$ cat config.mk
export PLATFORM = ihp-sg13g2
export DESIGN_NAME = logic_stage
export DESIGN_NICKNAME = d
export VERILOG_FILES = /design/src/rtl/logic_stage.sv
export SDC_FILE = /design/constraint.sdc
export NUM_CORES = 1
export LEC_CHECK = 0
export BUFFER_PORTS_ARGS = -buffer_cell sg13g2_buf_2
export CORE_MARGIN = 20
export CORE_UTILIZATION = 28
export CTS_CLUSTER_SIZE = 5
export DETAILED_ROUTE_END_ITERATION = 16
export HOLD_SLACK_MARGIN = 0.15
export PLACE_DENSITY_LB_ADDON = 0.15
export SLEW_MARGIN = 30
export SYNTH_ARGS = -nofsm -noshare
export SYNTH_HDL_FRONTEND = slang
export SYNTH_SLANG_ARGS = --single-unit
$ cat constraint.sdc
create_clock -name clk -period 1 [get_ports clk]
set_input_delay 0.05 -clock clk [delete_from_list [all_inputs] [get_ports clk]]
set_output_delay 0.05 -clock clk [all_outputs]
set_load 0.01 [all_outputs]
$ cat src/rtl/logic_stage.sv
// Registered AND/OR/XOR/NOR stage with a valid/ready handshake and a two-entry
// skid buffer, so in_ready comes straight from a register.
module logic_stage #(
    parameter int N = 8
) (
    input  logic         clk,
    input  logic         rst,
    input  logic         in_valid,
    output logic         in_ready,
    input  logic [N-1:0] a,
    input  logic [N-1:0] b,
    input  logic [1:0]   op,
    output logic         out_valid,
    input  logic         out_ready,
    output logic [N-1:0] result,
    output logic         zero
);

    // State encoding is {main_valid, skid_valid}
    typedef enum logic [1:0] {
        EMPTY = 2'b00,
        ONE   = 2'b10,
        FULL  = 2'b11
    } state_t;

    state_t       state_reg;
    state_t       state_next;
    logic [N-1:0] main_result_reg;
    logic         main_zero_reg;
    logic [N-1:0] skid_result_reg;
    logic         skid_zero_reg;

    logic [N-1:0] calc;
    logic         calc_zero;
    logic         accept;
    logic         emit;
    logic         load_main_in;
    logic         load_main_skid;
    logic         load_skid;

    always_comb begin
        calc = '0;
        case (op)
            2'b00: calc = a & b;
            2'b01: calc = a | b;
            2'b10: calc = a ^ b;
            2'b11: calc = ~(a | b);
            default: calc = '0;
        endcase
    end

    assign calc_zero = (calc == '0);

    assign in_ready  = ~state_reg[0];
    assign out_valid = state_reg[1];
    assign result    = main_result_reg;
    assign zero      = main_zero_reg;

    assign accept = in_valid & in_ready;
    assign emit   = out_valid & out_ready;

    always_ff @(posedge clk or posedge rst) begin
        if (rst) begin
            state_reg <= EMPTY;
        end else begin
            state_reg <= state_next;
        end
    end

    always_comb begin
        state_next     = state_reg;
        load_main_in   = 1'b0;
        load_main_skid = 1'b0;
        load_skid      = 1'b0;
        case (state_reg)
            EMPTY: begin
                if (accept) begin
                    load_main_in = 1'b1;
                    state_next   = ONE;
                end
            end
            ONE: begin
                if (accept && emit) begin
                    load_main_in = 1'b1;
                end else if (accept) begin
                    load_skid  = 1'b1;
                    state_next = FULL;
                end else if (emit) begin
                    state_next = EMPTY;
                end
            end
            FULL: begin
                // in_ready is low here, so only the drain path exists
                if (emit) begin
                    load_main_skid = 1'b1;
                    state_next     = ONE;
                end
            end
            default: state_next = EMPTY;
        endcase
    end

    always_ff @(posedge clk or posedge rst) begin
        if (rst) begin
            main_result_reg <= '0;
            main_zero_reg   <= 1'b0;
        end else if (load_main_in) begin
            main_result_reg <= calc;
            main_zero_reg   <= calc_zero;
        end else if (load_main_skid) begin
            main_result_reg <= skid_result_reg;
            main_zero_reg   <= skid_zero_reg;
        end
    end

    always_ff @(posedge clk or posedge rst) begin
        if (rst) begin
            skid_result_reg <= '0;
            skid_zero_reg   <= 1'b0;
        end else if (load_skid) begin
            skid_result_reg <= calc;
            skid_zero_reg   <= calc_zero;
        end
    end

endmodule

-- Yosys cells after proc, flatten, opt, wreduce, memory -nomap -nowiden
Cells that the tools add are included.
Widths: inputs -> output; s select.
- output and inout port bits: 11
- register bits: 20
- bits of input ports: 22
- logic and storage cells: 45
- mux-type cells: 18
- bitwise operators: 7
- reduce and logical (&&, ||, !) cells: 6
- equal/unequal tests: 9
- operators with widths (cell ; count):
    $pmux 8 s4 ; 1
    $mux 8 ; 2
    $mux 2 ; 5
    $and 8x8->8 ; 1
    $eq 2x2->1 const B ; 4
    $logic_not 8->1 ; 1
    $mux 1 ; 8
    $not 8->8 ; 1
    $or 8x8->8 ; 1
    $xor 8x8->8 ; 1
    $ne 2x2->1 const B ; 3
    $pmux 2 s3 ; 1
    $logic_not 2->1 ; 2
    $reduce_and 4->1 ; 1
    $ne 3x3->1 const B ; 1
    $and 1x1->1 ; 2
    $eq 2x1->1 const B ; 1
    $pmux 1 s2 ; 1
    $reduce_bool 2->1 ; 1
    $logic_and 1x1->1 ; 1
    $not 1->1 ; 1

-- Depth between registers and ports, before layout
Gate-level depths: netlist of run 1.
- depth after elaboration: 6
- gate-level depth with buffers: 8
- depth with buffers taken out: 6

-- Worst setup path after synthesis of run 1
No wires, ideal clock.
- kind: register to register
- from: reg state_reg[1]
- to: reg main_result_reg[0], in the netlist result[0]
- library setup time: 0.122 ns
- clock period less this slack: 0.982 ns
- stages on the path, launching flop included: 6
- slack: 0.018 ns
- path buffers: 1
- arrival: 0.860 ns
- required time: 0.878 ns
- path through: dfrbpq_1 nor2b_1 nor2_1 nor2b_1 buf_1 mux2_1
- longest elaborated chain between the ends: 5
- elaborated cells between the ends (all ways): 11
- classes of those cells: eq/ne (2); mux (5); bitwise (1); reduce/logical (3)
- RTL lines (item ; RTL line ; text):
    start, declared ; 26 ; state_t state_reg;
    start signal, assigned ; 66 ; state_reg <= state_next;
    $and 1x1->1 ; 60 ; assign emit = out_valid & out_ready;
    $logic_and 1x1->1 ; 83 ; if (accept && emit) begin
    $mux 1 ; 83 ;
    $pmux 1 s2 ; 75 ; case (state_reg)
    $mux 8 or $reduce_bool 2->1 (tied branches) ; n/a ;
    end signal, assigned ; 108 ; main_result_reg <= calc;
    end signal, assigned ; 111 ; main_result_reg <= skid_result_reg;
    end, declared ; 28 ; logic [N-1:0] main_result_reg;
Several ways; a longest one is shown, not always the timed one.
A chain may end at the register's enable or synchronous reset.

-- Worst setup path in the final report of run 1
- from: in in_valid
- to: reg main_result_reg[5], in the netlist result[5]
- longest elaborated chain between the ends: 5
- elaborated cells between the ends (all ways): 7
- classes of those cells: mux (4); bitwise (1); reduce/logical (2)
- RTL lines (item ; RTL line ; text):
    start, declared ; 8 ; input logic in_valid,
    $and 1x1->1 (*) ; 59 ; assign accept = in_valid & in_ready;
    $logic_and 1x1->1 ; 83 ;
    $mux 1 ; 83 ;
    $pmux 1 s2 (*) ; 75 ;
    $mux 8 or $reduce_bool 2->1 (tied branches) ; n/a ;
Every way passes the cells marked *; elsewhere a longest branch is shown, timed or not.

==> results_dict.tcl, run 1 <==
set metrics [dict create \
    layout.cells.non_filler 245 \
    synthXorXnorAreaFrac_pct 3.911 \
    synth_cells 180 \
    drv_fanout 0 \
    place_ws_ns -0.04823 \
    postCtsSetupBuffers 0 \
    fin_area_um2 3133 \
    cp-end-kind "register" \
    vias_per_cell 5.739 \
    synth_area_um2 2598 \
    status "completed" \
    arrival_ns 1.01 \
    max_freq_mhz 1065 \
    fin_crit_ns 0.9386 \
    synth.yosys.seq_area_share_pct 37.72 \
    cts_inserted_buffers 5 \
    swShare_pct 22.67 \
    routabilityCongestion 0.5002 \
    required_ns 1.07 \
    drive_above_1_share_pct 21.63 \
    maxSlewViolCount 0 \
    synth_simple_gate_area_share_pct 20.40 \
    numPortBuffers 32 \
    start_util_pct 29.83 \
    first_pass_iters 4 \
    first_iter_violations 52 \
    core-area_um2 8709 \
    yosys_warnings 1 \
    synth_compound_area_share_pct 22.12 \
    worst_path_max_delay_cell "dlygate4sd3_1" \
    ant_nets 0 \
    fin_ws_ns 0.06141 \
    power.density_nw_per_um2 767.0 \
    nets 269 \
    hold_path.class "primary input to asynchronous set/reset pin" \
    multi_input_area_um2 1377 \
    power_frac_seq_pct 59.5 \
    clock-sinks 20 \
    via_count 1406 \
    synth_comb_area_leader "compound AO/OA/AOI/OAI gates" \
    insertion_delay_ns 0.19 \
    die_area_um2 18590 \
    clock_skew_ns 0.003041 \
    metal2_length_mm 3.055 \
    root_buffer "buf_4" \
    ios 33 \
    crit_path_start_kind "primary input" \
    setup_viol 0 \
    regArea_um2 979.8 \
    antenna_found_initial 0 \
    internal-power_uw 1858 \
    place_inst 238 \
    tap_cells 0 \
    tightestPinTransition_ns 0.2032 \
    rsz0062_at_grt "no" \
    areaGrowthSynthToFinish_pct 20.60 \
    die_w_um 136.3 \
    crit_type "primary input to register" \
    dpl_cell_area_um2 3016 \
    ir_drop_mv 3.658 \
    syn_nets 202 \
    grtUsageTotal_pct 4.323 \
    cpPeakStageDelay_ns 0.34 \
    synth-seq-cells 20 \
    timing.hold.ws_ns 0.2268 \
    min_period_over_period_pct 93.86 \
    wl_metal4_um 18 \
    synth.distinct_cells 31 \
    syn_avg_cell_area_um2 14.43 \
    dr_wl_metal3_mm 2.474 \
    cts_max_level 2 \
    final.fill_count 599 \
    cp_max_fo 5 \
    wl_per_cell_um 22.65 \
    combinationalPowerShare_pct 25.3 \
    hold_viol_final 0 \
    muxShareOfSynthArea_pct 6.286 \
    dp_hpwl_mm 4.466 \
    drc 0 \
    grt_max_degree 9 \
    p_leak_uw 0.3576 \
    worstPathCellList "dlygate4sd3_1 > buf_2 > nand2_1 > nor2_2 > buf_1 > a22oi_1 > mux2_1" \
    grt_pass1_wl_mm 8.884 \
    diodes 0 \
    p_clk_share_pct 15.2 \
    power_switching_uw 544.9 \
    clock_path_buffers 2 \
    overflow 0 \
    clkTransAtPathRegs_ns 0.04 \
    drt-total-wl_mm 5.549 \
    rows 24 \
    die_h_um 136.3 \
    cts_tree "done" \
    maxSlewHeadroom_pct 91.90 \
    max-cap-violations 0 \
    grt_pass1_vias 1504 \
]
## metal layers
metal	vias up	global-route usage, %	share of wire, %
Metal1	770	-	-
Metal2	628	10.46	55
Metal3	8	7.203	45
Metal4	0	0	0.32
Metal5	-	0	0
## area by class of cell
cell class                 count  area share, %
multi-input combinational    136          43.95
sequential                    20          31.27
timing repair buffer          68          19.63
inverter                      16          2.837
clock buffer                   5          2.316
## synthesized netlist by cell type
cell type,instances,area (um^2)
and2_1,1,9.072
buf_8,1,23.59
a221oi_1,1,14.52
nand2b_2,1,14.52
dfrbpq_1,20,979.8
xor2_1,7,101.6
buf_16,2,90.72
or3_1,2,25.40
inv_2,1,7.258
nand3_1,2,18.14
inv_1,15,81.65
buf_4,1,14.52
a21oi_1,7,63.50
a22oi_1,14,151.9
or4_1,1,14.52
nor2b_2,1,12.70
mux2_1,9,163.3
buf_2,1,9.072
buf_1,3,21.77
nor2_1,18,130.6
a21o_1,5,63.50
and4_1,1,14.52
nand4_1,2,21.77
or2_1,1,9.072
nor3_1,3,27.22
nand2_1,22,159.7
o21ai_1,31,281.2
nand3b_1,1,12.70
nor2_2,2,21.77
nor2b_1,3,27.22
nor4_1,1,10.89
## path summary, 6_finish.rpt
check / slack (ns) / endpoint / depth (start not counted) / startpoint
setup / recovery: 0.06 / result[5] / 7 / in_valid
hold / removal: 0.23 / skid_result_reg[6] / 2 / rst
setup reg to reg: 0.10 / result[5] / 6 / state_reg[0]
hold reg to reg: 0.29 / skid_result_reg[3] / 2 / skid_result_reg[3]
max in group asynchronous: 0.56 / state_reg[1] / 3 / rst
min in group clk: 0.23 / skid_result_reg[1] / 5 / a[1]
## placed cells by master, fill, tap and decap left out, drive strengths merged
cell type    Yosys  final
a21o             5      5
a21oi            7      7
a221oi           1      1
a22oi           14     14
and2             1      1
and4             1      1
buf              8     71
dfrbpq          20     20
dlygate4sd3      0      2
inv             16     16
mux2             9      9
nand2           22     22
nand2b           1      1
nand3            2      2
nand3b           1      1
nand4            2      2
nor2            20     20
nor2b            4      4
nor3             3      3
nor4             1      1
o21ai           31     31
or2              1      1
or3              2      2
or4              1      1
xor2             7      7
## kinds of logic (layout without fill, tap and decap cells)
family | after synthesis | count (layout)
mux | 9 | 9
simple gates | 62 | 62
flops | 20 | 20
buf+inv | 24 | 89
xor+xnor | 7 | 7
compound gates | 58 | 58
## worst max-delay path, delay by kind of cell
family	cells	cell delay, ns
mux	1	0.12
compound gates	1	0.09
buf+inv	3	0.55
simple gates	2	0.20
## power by group through the flow
stage / registers [uW] / clock network (uW) / logic [uW]
2_1_floorplan: 1460 / 0 / 328
3_3_place_gp: 1450 / 0 / 604
3_5_place_dp: 1440 / 0 / 607
4_1_cts: 1430 / 373 / 613
5_1_grt: 1450 / 401 / 677
6_report: 1430 / 364 / 609
## through the flow
step	util, %	power [uW]	setup TNS, ns
floorplan	-	1789	0
global placement	34.63	2051	-0.004374
detailed placement	34.63	2052	-0.04823
CTS	35.83	2421	0
global route	35.98	2523	0
finish	35.98	2403	0
## timing repair
| action | in CTS | in global routing |
|---|---|---|
| setup endpoints to repair | 0 | 17 |
| hold endpoints to repair | 2 | 0 |
| hold buffers | 2 | 0 |
| resized for setup | 0 | 5 |
No activity file was read; power rests on OpenSTA's default activity.
==> inputs of run 2 (changes only) <==
--- a/config.mk
+++ b/config.mk
@@ -6,12 +6,16 @@
 export NUM_CORES = 1
 export LEC_CHECK = 0
 export BUFFER_PORTS_ARGS = -buffer_cell sg13g2_buf_2
+export CELL_PAD_IN_SITES_DETAIL_PLACEMENT = 2
+export CELL_PAD_IN_SITES_GLOBAL_PLACEMENT = 2
 export CORE_MARGIN = 20
 export CORE_UTILIZATION = 28
+export CTS_BUF_LIST = sg13g2_buf_8
 export CTS_CLUSTER_SIZE = 5
 export DETAILED_ROUTE_END_ITERATION = 16
 export HOLD_SLACK_MARGIN = 0.15
 export PLACE_DENSITY_LB_ADDON = 0.15
+export REMOVE_ABC_BUFFERS = 1
 export SLEW_MARGIN = 30
 export SYNTH_ARGS = -nofsm -noshare
 export SYNTH_HDL_FRONTEND = slang
==> run 2 against run 1 <==
Compared with the run above: sequential share of layout area is 0.27 points lower; sequential cell count is the same; fmax up 1.3%; worst setup slack better by 0.012 ns; worst hold slack worse by 0.074 ns; wire length is 13% higher; design area is 0.87% higher; cell count shrank 1.6%; combinational power rose by 2%; non-clock buffer count is 4 lower; critical path type is now register to register.
==> results_dict.tcl, run 2 (synthesis results as in run 1) <==
set metrics [dict create \
    status "completed" \
    via_count 1444 \
    clock_path_buffers 2 \
    crit_type "register to register" \
    ir_drop_mv 9.142 \
    fin_ws_ns 0.07321 \
    postCtsSetupBuffers 0 \
    grt_pass1_wl_mm 9.799 \
    overflow 0 \
    cp-end-kind "register" \
    drc 0 \
    diodes 0 \
    crit_path_start_kind "register" \
    max-cap-violations 0 \
    p_leak_uw 0.3538 \
    ios 33 \
    maxSlewHeadroom_pct 92.02 \
    tap_cells 0 \
    routabilityCongestion 0.4860 \
    hold_viol_final 0 \
    grt_pass1_vias 1627 \
    grtUsageTotal_pct 4.792 \
    clock_skew_ns 0.0004783 \
    drv_fanout 0 \
    die_area_um2 18590 \
    numPortBuffers 32 \
    layout_commonest_cell "buf_2" \
    cts_tree "done" \
    arrival_ns 0.95 \
    place_ws_ns -0.04640 \
    insertion_delay_ns 0.14 \
    setup_viol 0 \
    required_ns 1.02 \
    root_buffer "buf_8" \
    drive_above_1_share_pct 23.24 \
    wl_per_cell_um 26.09 \
    die_h_um 136.3 \
    dp_hpwl_mm 5.262 \
    vias_per_cell 5.992 \
    core-area_um2 8709 \
    fin_setup_tns_ns 0 \
    cts_max_level 2 \
    first_pass_iters 4 \
    maxSlewViolCount 0 \
    power.density_nw_per_um2 832.6 \
    rows 24 \
    ant_nets 0 \
    hold_path.class "primary input to register" \
    die_w_um 136.3 \
    start_util_pct 29.83 \
    tightestPinTransition_ns 0.2001 \
    rsz0062_at_grt "no" \
    layout_common_cells "buf_2, o21ai_1, nand2_1, dfrbpq_1, buf_1" \
    nets 265 \
    grt_max_degree 9 \
    cts_inserted_buffers 5 \
    utilization_pct 36.29 \
    timing.hold.ws_ns 0.1525 \
    antenna_found_initial 0 \
    clkTransAtPathRegs_ns 0.02 \
    first_iter_violations 61 \
    max_freq_mhz 1079 \
    drt-total-wl_mm 6.287 \
    areaGrowthSynthToFinish_pct 21.65 \
    min_period_over_period_pct 92.68 \
    fin_crit_ns 0.9268 \
    cp_max_fo 8 \
    clock-sinks 20 \
]
## run 2: where the power goes
group / internal [uW] / total [uW] / switching [uW]
Combinational: 309 / 622 / 313
Clock: 368 / 571 / 203
Sequential: 1370 / 1440 / 68.5
## run 2: repair_timing
| action | CTS | global route |
|---|---|---|
| resized for setup | 0 | 6 |
| setup endpoints to repair | 0 | 17 |
| hold buffers | 2 | 0 |
| endpoints found under the hold margin | 2 | 0 |
## run 2: worst max-delay path, stage by stage (launching register included)
cell      delay (ns)
dfrbpq_1        0.23
nor2_1          0.07
nor2_1          0.08
nor2b_1         0.15
buf_8           0.11
mux2_1          0.16
## run 2: cell type report
| type | count | area (um^2) |
|---|---|---|
| flip-flops and latches | 20 | 979.8 |
| multi-input cells | 136 | 1377 |
| clock buffers | 5 | 117.9 |
| inverters | 16 | 90.72 |
| repair buffers | 64 | 595.1 |
| fillers | 631 | 5548 |
## run 2: metrics by stage
step / instance area [um^2] / std cells / total power, uW
finish: 3161 / 241 / 2632
floorplan: 2439 / 172 / 1753
global route: 3161 / 241 / 2763
global placement: 2996 / 234 / 2038
CTS: 3146 / 241 / 2655
detailed placement: 2996 / 234 / 2072
## run 2: path summary, 6_finish.rpt
| path | from | end | slack, ns | cells past startpoint |
|---|---|---|---|---|
| setup / recovery | state_reg[0] | result[0] | 0.07 | 5 |
| hold / removal | out_ready | state_reg[0] | 0.15 | 4 |
| setup reg to reg | state_reg[0] | result[0] | 0.07 | 5 |
| hold reg to reg | skid_result_reg[6] | skid_result_reg[6] | 0.28 | 2 |
| max in group asynchronous | rst | skid_result_reg[6] | 0.54 | 3 |
| min in group asynchronous | rst | state_reg[0] | 0.28 | 2 |
## run 2: per-layer routing
metal   share of wire (%)  GRT usage, %  routed length, um
Metal5                  0             0                  0
Metal4               0.62             0                 39
Metal3                 43         7.360               2707
Metal2                 56         12.42               3541
